**config.mk**
```make
export PLATFORM = asap7
export DESIGN_NAME = spi_reg_bridge_flat
export DESIGN_NICKNAME = d
export VERILOG_FILES = /design/src/rtl/spi_bridge_pkg.sv /design/src/rtl/spi_reg_bridge_if.sv /design/src/rtl/spi_sync_edge.sv /design/src/rtl/spi_reg_bridge.sv /design/src/flat_wrapper.sv
export SDC_FILE = /design/constraint.sdc
export NUM_CORES = 1
export LEC_CHECK = 0
export ABC_AREA = 0
export BUFFER_PORTS_ARGS = -buffer_cell BUFx4_ASAP7_75t_R
export CAP_MARGIN = 10
export CORE_MARGIN = 1
export CORE_UTILIZATION = 54
export CORNER = TC
export DETAILED_ROUTE_END_ITERATION = 6
export PLACE_DENSITY_LB_ADDON = 0.2
export SYNTH_ARGS = -nofsm -noshare
export SYNTH_HDL_FRONTEND = slang
export SYNTH_SLANG_ARGS = --single-unit
```
**constraint.sdc**
```tcl
# times in ps, capacitances in fF
create_clock -name cp2 -period 610 [get_ports cp2]
set_input_delay 122 -clock cp2 [delete_from_list [all_inputs] [get_ports cp2]]
set_output_delay 122 -clock cp2 [all_outputs]
set_load 0.5 [all_outputs]
```
**src/rtl/spi_bridge_pkg.sv**
```systemverilog
// Shared types and constants for the SPI-to-register bridge.
//   state_e  : bridge FSM states
//   RW_BIT   : command bit selecting read (1) or write (0)
//   RSV_BIT  : reserved command bit; a set value makes the frame ignored
//   ADDR_W   : IO register address width
//   DATA_W   : data byte width
package spi_bridge_pkg;

    typedef enum logic [2:0] {
        IDLE,
        CMD,
        WR_DATA,
        RD_FETCH,
        RD_DATA,
        IGNORE
    } state_e;

    localparam int RW_BIT  = 7;
    localparam int RSV_BIT = 6;
    localparam int ADDR_W  = 6;
    localparam int DATA_W  = 8;

endpackage

```
**src/rtl/spi_reg_bridge_if.sv**
```systemverilog
// Peripheral register bus between the bridge (master) and the IO registers (slave).
//   IO_Addr  : register address
//   dbus_out : write data, qualified by iowe
//   iowe     : one-cycle write strobe
//   iore     : one-cycle read strobe
//   dbus_in  : read data, valid the cycle after iore
interface spi_reg_bridge_if
    import spi_bridge_pkg::*;
();
    logic [ADDR_W-1:0] IO_Addr;
    logic [DATA_W-1:0] dbus_out;
    logic [DATA_W-1:0] dbus_in;
    logic              iowe;
    logic              iore;

    modport master (
        output IO_Addr, dbus_out, iowe, iore,
        input  dbus_in
    );

    modport slave (
        input  IO_Addr, dbus_out, iowe, iore,
        output dbus_in
    );
endinterface

```
**src/rtl/spi_sync_edge.sv**
```systemverilog
// Multi-flop synchronizer for one asynchronous input plus edge detection.
//   clk_i   : sampling clock
//   rst_n_i : synchronous active-low reset
//   d_i     : asynchronous input
//   q_o     : synchronized level
//   rise_o  : one-cycle pulse on a synchronized 0->1 transition
//   fall_o  : one-cycle pulse on a synchronized 1->0 transition
module spi_sync_edge #(
    parameter int   STAGES  = 2,
    parameter logic RST_VAL = 1'b0
) (
    input  logic clk_i,
    input  logic rst_n_i,
    input  logic d_i,
    output logic q_o,
    output logic rise_o,
    output logic fall_o
);

    logic [STAGES-1:0] sync_q;
    logic              prev_q;

    always_ff @(posedge clk_i) begin
        if (!rst_n_i) begin
            sync_q <= {STAGES{RST_VAL}};
            prev_q <= RST_VAL;
        end else begin
            sync_q <= {sync_q[STAGES-2:0], d_i};
            prev_q <= sync_q[STAGES-1];
        end
    end

    assign q_o    = sync_q[STAGES-1];
    assign rise_o =  sync_q[STAGES-1] & ~prev_q;
    assign fall_o = ~sync_q[STAGES-1] &  prev_q;

endmodule

```
**src/rtl/spi_reg_bridge.sv**
```systemverilog
// SPI mode-0 slave that turns frames into IO register bus accesses.
// Frame: command byte {RW, reserved, addr[5:0]} followed by data bytes.
//   cp2      : system clock
//   ireset   : synchronous active-low reset
//   sck_i    : SPI clock (async, mode 0)
//   mosi_i   : SPI data in, MSB first
//   ss_i     : slave select, active low
//   miso_o   : SPI data out, MSB first
//   miso_oe  : MISO drive enable
//   busy     : FSM not idle
//   bus      : register bus (master side)
module spi_reg_bridge
    import spi_bridge_pkg::*;
#(
    parameter int SYNC_STAGES = 2,
    parameter bit AUTO_INC    = 1'b1
) (
    input  logic             cp2,
    input  logic             ireset,
    input  logic             sck_i,
    input  logic             mosi_i,
    input  logic             ss_i,
    output logic             miso_o,
    output logic             miso_oe,
    output logic             busy,
    spi_reg_bridge_if.master bus
);

    localparam logic [1:0] WARM_DONE = 2'(SYNC_STAGES);

    logic sck_lvl, sck_rise, sck_fall;
    logic mosi_lvl, mosi_rise, mosi_fall;
    logic ss_lvl, ss_rise, ss_fall;

    spi_sync_edge #(.STAGES(SYNC_STAGES), .RST_VAL(1'b0)) u_sck (
        .clk_i(cp2), .rst_n_i(ireset), .d_i(sck_i),
        .q_o(sck_lvl), .rise_o(sck_rise), .fall_o(sck_fall)
    );
    spi_sync_edge #(.STAGES(SYNC_STAGES), .RST_VAL(1'b0)) u_mosi (
        .clk_i(cp2), .rst_n_i(ireset), .d_i(mosi_i),
        .q_o(mosi_lvl), .rise_o(mosi_rise), .fall_o(mosi_fall)
    );
    spi_sync_edge #(.STAGES(SYNC_STAGES), .RST_VAL(1'b1)) u_ss (
        .clk_i(cp2), .rst_n_i(ireset), .d_i(ss_i),
        .q_o(ss_lvl), .rise_o(ss_rise), .fall_o(ss_fall)
    );

    logic unused_edges;
    assign unused_edges = sck_lvl ^ mosi_rise ^ mosi_fall;

    state_e            state_q, state_d;
    logic [2:0]        bitcnt_q, bitcnt_d;
    logic [DATA_W-1:0] rx_q, rx_d;
    logic [DATA_W-1:0] tx_q, tx_d;
    logic [ADDR_W-1:0] addr_q, addr_d;
    logic [DATA_W-1:0] dout_q, dout_d;
    logic              iowe_q, iowe_d;
    logic              iore_q, iore_d;
    logic [1:0]        warm_q, warm_d;
    logic              armed_q, armed_d;

    logic              counting;
    logic              byte_done;
    logic [DATA_W-1:0] rx_shift;

    always_ff @(posedge cp2) begin
        if (!ireset) begin
            state_q  <= IDLE;
            bitcnt_q <= '0;
            rx_q     <= '0;
            tx_q     <= '0;
            addr_q   <= '0;
            dout_q   <= '0;
            iowe_q   <= 1'b0;
            iore_q   <= 1'b0;
            warm_q   <= '0;
            armed_q  <= 1'b0;
        end else begin
            state_q  <= state_d;
            bitcnt_q <= bitcnt_d;
            rx_q     <= rx_d;
            tx_q     <= tx_d;
            addr_q   <= addr_d;
            dout_q   <= dout_d;
            iowe_q   <= iowe_d;
            iore_q   <= iore_d;
            warm_q   <= warm_d;
            armed_q  <= armed_d;
        end
    end

    always_comb begin
        state_d  = state_q;
        bitcnt_d = bitcnt_q;
        rx_d     = rx_q;
        tx_d     = tx_q;
        addr_d   = addr_q;
        dout_d   = dout_q;
        iowe_d   = 1'b0;
        iore_d   = 1'b0;

        // The synchronizer chain still holds reset values for SYNC_STAGES
        // cycles after reset. Only arm once it has flushed and SS is seen
        // high, so an SS held low across reset never starts a frame.
        warm_d  = (warm_q == WARM_DONE) ? warm_q : warm_q + 2'd1;
        armed_d = armed_q | ((warm_q == WARM_DONE) & ss_lvl);

        counting  = (state_q == CMD) || (state_q == WR_DATA) ||
                    (state_q == RD_FETCH) || (state_q == RD_DATA);
        rx_shift  = {rx_q[DATA_W-2:0], mosi_lvl};
        byte_done = counting && sck_rise && (bitcnt_q == 3'd7);

        if (counting && sck_rise) begin
            rx_d     = rx_shift;
            bitcnt_d = bitcnt_q + 3'd1;
        end

        // Write address advances the cycle after its iowe pulse.
        if (iowe_q && AUTO_INC)
            addr_d = addr_q + ADDR_W'(1);

        case (state_q)
            IDLE: begin
                tx_d = '0;
                if (ss_fall && armed_q) begin
                    state_d  = CMD;
                    bitcnt_d = '0;
                    rx_d     = '0;
                end
            end
            CMD: begin
                if (byte_done) begin
                    addr_d = rx_shift[ADDR_W-1:0];
                    if (rx_shift[RSV_BIT]) begin
                        state_d = IGNORE;
                    end else if (rx_shift[RW_BIT]) begin
                        state_d = RD_FETCH;
                        iore_d  = 1'b1;
                    end else begin
                        state_d = WR_DATA;
                    end
                end
            end
            WR_DATA: begin
                if (byte_done) begin
                    dout_d = rx_shift;
                    iowe_d = 1'b1;
                end
            end
            RD_FETCH: begin
                // First cycle here is the iore cycle; the second one sees
                // the returned data and preloads the MSB onto MISO.
                if (!iore_q) begin
                    tx_d    = bus.dbus_in;
                    state_d = RD_DATA;
                end
            end
            RD_DATA: begin
                // The fall that follows a byte's 8th rise (bitcnt == 0) must
                // not shift: the next byte's MSB was already preloaded.
                if (sck_fall && (bitcnt_q != 3'd0))
                    tx_d = {tx_q[DATA_W-2:0], 1'b0};
                if (byte_done) begin
                    if (AUTO_INC)
                        addr_d = addr_q + ADDR_W'(1);
                    state_d = RD_FETCH;
                    iore_d  = 1'b1;
                end
            end
            IGNORE: ;
            default: state_d = IDLE;
        endcase

        // Deselect aborts the frame. A write byte completing in the same
        // cycle still gets its iowe; a read prefetch is dropped.
        if (ss_rise && (state_q != IDLE)) begin
            state_d  = IDLE;
            tx_d     = '0;
            bitcnt_d = '0;
            iore_d   = 1'b0;
        end
    end

    assign bus.IO_Addr  = addr_q;
    assign bus.dbus_out = dout_q;
    assign bus.iowe     = iowe_q;
    assign bus.iore     = iore_q;
    assign miso_o       = tx_q[DATA_W-1];
    assign miso_oe      = counting;
    assign busy         = (state_q != IDLE);

endmodule
```
**src/flat_wrapper.sv**
```systemverilog
// flat-port wrapper written by rule: the top's interface ports become plain ports
module spi_reg_bridge_flat import spi_bridge_pkg::*;
#(
    parameter int SYNC_STAGES = 2,
    parameter bit AUTO_INC    = 1'b1
)
  (cp2, ireset, sck_i, mosi_i, ss_i, miso_o, miso_oe, busy, bus_IO_Addr, bus_dbus_out, bus_iowe, bus_iore, bus_dbus_in);
  spi_reg_bridge_if bus_i ();
  input  logic cp2;
  input  logic ireset;
  input  logic sck_i;
  input  logic mosi_i;
  input  logic ss_i;
  output logic miso_o;
  output logic miso_oe;
  output logic busy;
  output wire logic [$bits(bus_i.IO_Addr)-1:0] bus_IO_Addr;
  output wire logic [$bits(bus_i.dbus_out)-1:0] bus_dbus_out;
  output wire logic [$bits(bus_i.iowe)-1:0] bus_iowe;
  output wire logic [$bits(bus_i.iore)-1:0] bus_iore;
  input wire logic [$bits(bus_i.dbus_in)-1:0] bus_dbus_in;
  assign bus_IO_Addr = bus_i.IO_Addr;
  assign bus_dbus_out = bus_i.dbus_out;
  assign bus_iowe = bus_i.iowe;
  assign bus_iore = bus_i.iore;
  assign bus_i.dbus_in = bus_dbus_in;
  spi_reg_bridge #(.SYNC_STAGES(SYNC_STAGES), .AUTO_INC(AUTO_INC)) u_core (.cp2(cp2), .ireset(ireset), .sck_i(sck_i), .mosi_i(mosi_i), .ss_i(ss_i), .miso_o(miso_o), .miso_oe(miso_oe), .busy(busy), .bus(bus_i));
endmodule
```
==> results.py, run 1 <==
metrics = {
    "status": {
        "status": "finished, final reports clean",
    },
    "global_route": {
        "grt_pass1_vias": 2138,
        "grt-ovfl-total": 0,
        "grt_max_degree": 28,
        "grt_pass1_wl_um": 902,
        "track_usage": 0.0693,
    },
    "cts": {
        "clk_pin_slew_ps": 46,
        "h-tree-depth": 2,
        "cts_buffers": 5,
        "insertion_delay_ps": 58,
        "post_cts_resized": 0,
        "tritoncts": "built",
        "cts_setup_buffers": 0,
        "cts_hold_buf": 0,
        "cts_buffer_depth": 2,
        "cts.sinks": 48,
        "clock-root-buffer": "BUFx2",
    },
    "yosys": {
        "synth_top_area_frac": 0.412,
        "synth_top_cell_by_area": "DFFHQNx1",
        "syn-cell-area_um2": 34.0,
        "synth_ff_type": "DFFHQNx1",
        "synth_warnings": 1,
        "ys_types": 33,
        "synth.area.top_cells": "DFFHQNx1 (41%), NAND2x1 (5.7%), AND2x2 (5.2%)",
        "yosysSeqAreaShare": 0.412,
        "synth_commonest_cells": "DFFHQNx1 (48), INVx1 (40), NAND2x1 (22)",
        "syn-instance-count": 258,
        "synth-seq-cells": 48,
        "async_flop_share": 0,
        "synth.avg_cell_area_um2": 0.132,
        "yosysMostFrequentCell": "DFFHQNx1",
        "syn_nets": 271,
    },
    "sta": {
        "skew_ps": 6.52,
        "setup_tns_ps": 0,
        "maxSlewViolCount": 0,
        "maxSlewHeadroom": 0.695,
        "setup_ws_ps": 224,
        "finalHoldViolCount": 0,
        "setup_violations": 0,
        "period_share": 0.632,
        "timing.fmax_mhz": 2590,
        "worst_slew_pin_slew_ps": 97.5,
        "period_needed_ps": 386,
        "rsz0062_at_grt": "false",
    },
    "setup_path": {
        "worst-path-buf-inv": 2,
        "path_class": "reg2out",
        "crit_path_end_kind": "output pin",
        "path_delay_family": "flip-flops",
        "crit_fanout": 11,
        "required_ps": 488,
        "critPathSlowestCell": "DFFHQNx1",
        "cp.arrival_ps": 264,
        "critical_path.max_stage_delay_ps": 95,
        "start_kind": "flop",
        "cp_cell_sequence": "NAND2x2 > XNOR2x1 > INVx1 > BUFx4",
    },
    "power": {
        "powerDensity_mw_per_mm2": 7010,
        "ir_worst_vdd_mv": 2.00,
        "leakagePower_nw": 35.9,
    },
    "routing": {
        "maxUsedRoutingLayer": "M5",
        "routed_wl_um": 535,
        "post-route-drc-count": 0,
        "via_per_inst": 6.48,
        "wl_per_cell_um": 1.56,
        "wl_m3_um": 255,
        "wirelength_m2_um": 210,
        "ant_nets": 0,
        "vias": 2223,
        "first_iter_violations": 53,
        "route.m4.wl_um": 52,
        "dr.pass1.iters": 4,
    },
    "run": {
        "max_cap_violations": 0,
    },
    "placed_design": {
        "gp_congestion": 0.519,
        "dp_slack_ps": 296,
        "io_buffers": 31,
        "dp.final_hpwl_um": 394,
    },
    "floorplan": {
        "fp.dieArea_um2": 98.6,
        "die_x_um": 9.93,
        "initial_utilization": 0.550,
        "core_um2": 61.7,
        "ioPinCount": 32,
        "die_y_um": 9.93,
        "rows": 29,
    },
    "final_layout": {
        "n_antenna_cell": 0,
        "final_layout_size_suffix_gt1_frac": 0.337,
        "synthToLayoutAreaGrowth_pct": 12.6,
        "final_nets": 297,
    },
    "worst_hold_path": {
        "hold_path_class": "reg2reg",
    },
}
## per-layer routing
metal	GRT usage	up-vias
M2	0.155	1171
M1	-	926
M4	0.0265	21
M5	0.0216	0
M7	0	-
M6	0	0
M3	0.136	105
## cells in the final DEF (no fill, tap or decap), types with 2 or more instances in the layout
cell type / instances
DFFHQNx1: 48
INVx1: 40
BUFx4: 31
NAND2x1: 22
AND2x2: 20
AND3x1: 15
OR3x1: 13
OA211x2: 12
AOI211x1: 10
OA21x2: 9
AO221x1: 7
AO32x1: 6
AO21x1: 6
NOR2x1: 5
BUFx2: 5
OR4x1: 4
XNOR2x2: 4
OAI21x1: 4
XOR2x2: 3
AND4x1: 3
INVx2: 2
NAND2x2: 2
AO22x1: 2
OR2x2: 2
## path summary, 6_finish.rpt
path,slack (ps),endpoint,startpoint,depth (start not counted)
hold / removal,45,u_core.u_ss.sync_q[1],u_core.u_ss.sync_q[0],1
hold reg to reg,45,u_core.u_ss.sync_q[1],u_core.u_ss.sync_q[0],1
setup / recovery,224,miso_oe,u_core.state_q[1],4
setup reg to reg,287,u_core.tx_q[6],u_core.state_q[1],5
## registers in the layout, indices dropped and copies added (netlist names)
| name | cells |
|---|---|
| u_core.rx_q | 7 |
| u_core.bus.iore | 1 |
| u_core.u_sck.sync_q | 2 |
| u_core.bus.iowe | 1 |
| u_core.u_mosi.sync_q | 2 |
| u_core.warm_q | 2 |
| u_core.state_q | 3 |
| u_core.bitcnt_q | 3 |
| u_core.u_ss.prev_q | 1 |
| u_core.bus.IO_Addr | 6 |
| u_core.tx_q | 8 |
| u_core.bus.dbus_out | 8 |
| u_core.armed_q | 1 |
| u_core.u_sck.prev_q | 1 |
| u_core.u_ss.sync_q | 2 |
## logic make-up after synthesis
family,Yosys count,synth area share
DFF,48,0.412
and+or+nand+nor,90,0.243
xor gates and xnor gates,8,0.0382
AOI/OAI and AO/OA,58,0.215
buffers and inverters,54,0.0910
## report_power, final
part           internal, W  total (W)  switching [W]
sequential        0.000115   0.000131      0.0000155
combinational    0.0000475  0.0000931      0.0000456
clock            0.0000132  0.0000442      0.0000310
total             0.000176   0.000268      0.0000920
## cell type report
cell class | count | area (µm²)
clock buffer | 6 | 0.481
clock inverter | 2 | 0.175
fill | 306 | 23.5
inverter | 42 | 1.87
multi-input combinational | 156 | 16.9
sequential | 48 | 14.0
tap | 58 | 1.69
timing repair buffer | 31 | 3.16
## per-stage QoR
step / std cells / hold slack [ps] / power (W) / area, µm² / utilization
after global routing: 343 / 47.6 / 0.000278 / 38.2 / 0.620
after global placement: 335 / 46.1 / 0.000227 / 37.6 / 0.609
after detailed placement: 335 / 46.4 / 0.000228 / 37.6 / 0.609
final: 343 / 45.0 / 0.000268 / 38.2 / 0.620
after floorplan: 258 / 45.7 / 0.000219 / 34.0 / -
after CTS: 343 / 45.4 / 0.000269 / 38.2 / 0.620
## worst reg2reg max path, stage by stage, from the launching register on
cell and delay (ps):
DFFHQNx1 99, NAND2x2 26, NOR2x1 53, AO22x2 67
AO221x1 38, AND3x2 28
(Power assumes the default switching activity.)
==> run 2: changes to the inputs <==
Settings changed: CORE_UTILIZATION 54 to 52.
Clock period 610 ps to 340 ps, I/O delays scaled along.
==> run 2 against run 1 <==
Sequential share of layout area is 0.18 points lower. Wire length fell by 0.56%. Worst setup slack got worse by 210 ps. Cell count increased by 0.87%. Final area rose by 0.50%. Critical endpoint unchanged. Largest cell class unchanged.
==> results.py, run 2 (synthesis gave the netlist of run 1 again) <==
metrics = {
    "cts": {
        "cts_buffers": 5,
        "tritoncts": "built",
        "cts_buffer_depth": 2,
        "cts_setup_buffers": 0,
        "clock-root-buffer": "BUFx2",
        "insertion_delay_ps": 59,
        "h-tree-depth": 2,
        "cts.sinks": 48,
        "post_cts_resized": 0,
        "clk_pin_slew_ps": 43,
        "cts_hold_buf": 0,
    },
    "sta": {
        "setup_violations": 0,
        "skew_ps": 7.24,
        "hold_slack_ps": 28.7,
        "finalHoldViolCount": 0,
        "rsz0062_at_grt": "false",
        "period_needed_ps": 324,
        "setup_tns_ps": 0,
        "worst_slew_pin_slew_ps": 80.8,
        "period_share": 0.952,
        "timing.fmax_mhz": 3090,
        "maxSlewViolCount": 0,
        "maxSlewHeadroom": 0.748,
    },
    "worst_hold_path": {
        "hold_path_class": "in2reg",
    },
    "routing": {
        "post-route-drc-count": 0,
        "dr.pass1.iters": 6,
        "wl_per_cell_um": 1.54,
        "ant_nets": 0,
        "vias": 2198,
        "via_per_inst": 6.35,
        "routed_wl_um": 532,
        "first_iter_violations": 67,
    },
    "global_route": {
        "track_usage": 0.0660,
        "grt_max_degree": 28,
        "grt-ovfl-total": 0,
        "grt_pass1_vias": 2036,
        "grt_pass1_wl_um": 874,
    },
    "setup_path": {
        "required_ps": 272,
        "start_kind": "flop",
        "crit_path_end_kind": "output pin",
        "crit_fanout": 7,
        "path_class": "reg2out",
        "cp.arrival_ps": 256,
    },
    "power": {
        "comb_power_share": 0.370,
        "powerDensity_mw_per_mm2": 12500,
        "power_w": 0.000479,
        "power_frac_clock": 0.153,
        "power_frac_seq": 0.478,
        "sw_frac_of_total": 0.343,
        "p_sw_w": 0.000164,
        "leakagePower_nw": 36.4,
        "ir_worst_vdd_mv": 2.95,
        "internal_power_w": 0.000315,
    },
    "final_layout": {
        "n_antenna_cell": 0,
        "layout_common_cells": "DFFHQNx1 (48), INVx1 (40), BUFx4 (31)",
        "final_common_cell": "DFFHQNx1",
        "final_layout_size_suffix_gt1_frac": 0.344,
        "fin_util": 0.610,
        "synthToLayoutAreaGrowth_pct": 13.2,
        "final_nets": 300,
    },
    "floorplan": {
        "rows": 29,
        "core_um2": 63.0,
        "die_y_um": 10.1,
        "die_x_um": 10.1,
        "fp.dieArea_um2": 102,
        "initial_utilization": 0.539,
        "ioPinCount": 32,
    },
    "run": {
        "max_cap_violations": 0,
    },
    "placed_design": {
        "gp_congestion": 0.522,
        "io_buffers": 31,
        "dp.final_hpwl_um": 389,
    },
    "status": {
        "status": "finished, final reports clean",
    },
}
==> run 2: critical path: stages (launching register included) <==
cell and delay (ps):
DFFHQNx1 87, NAND2x2 33, XNOR2x1 35, INVx1 15
BUFx4 27
==> run 2: path summary, 6_finish.rpt <==
| kind | startpoint | end | slack, ps | cells after the start |
|---|---|---|---|---|
| setup / recovery | u_core.state_q[0] | miso_oe | 16 | 4 |
| hold reg to reg | u_core.u_ss.sync_q[0] | u_core.u_ss.sync_q[1] | 45 | 1 |
| setup reg to reg | u_core.state_q[0] | u_core.bitcnt_q[2] | 57 | 5 |
| hold / removal | mosi_i | u_core.u_mosi.sync_q[0] | 29 | 2 |
==> run 2: cell type report <==
| class | count | area [µm²] |
|---|---|---|
| Fill cell | 347 | 24.6 |
| Timing Repair Buffer | 34 | 3.43 |
| Inverter | 42 | 1.87 |
| Clock buffer | 5 | 0.365 |
| Tap cell | 58 | 1.69 |
| Sequential cell | 48 | 14.0 |
| Clock inverter | 3 | 0.219 |
| Multi-Input combinational cell | 156 | 16.9 |
==> run 2: layer usage <==
layer	routed length (µm)	vias up	part of all wire	track usage
M4	50	21	0.094	0.0284
M5	20	0	0.038	0.0241
M1	-	932	-	-
M6	0	0	0	0
M3	235	108	0.44	0.119
M2	225	1137	0.42	0.154
M7	0	-	0	0
==> run 2: power by group through the flow <==
| stage | Sequential [W] | Clock, W | Combinational (W) |
|---|---|---|---|
| floorplan | 0.000232 | 0 | 0.000161 |
| global placement | 0.000237 | 0 | 0.000176 |
| detailed placement | 0.000237 | 0 | 0.000177 |
| CTS | 0.000229 | 0.0000745 | 0.000178 |
| global route | 0.000230 | 0.0000785 | 0.000187 |
| finish | 0.000229 | 0.0000732 | 0.000177 |
==> run 2: stage by stage <==
stage	area (µm²)	setup WS [ps]	std cells
detailed placement	37.8	61.9	338
global route	38.4	7.52	346
finish	38.4	16.3	346
CTS	38.4	13.8	346
floorplan	34.0	91.9	258
global placement	37.8	67.8	338
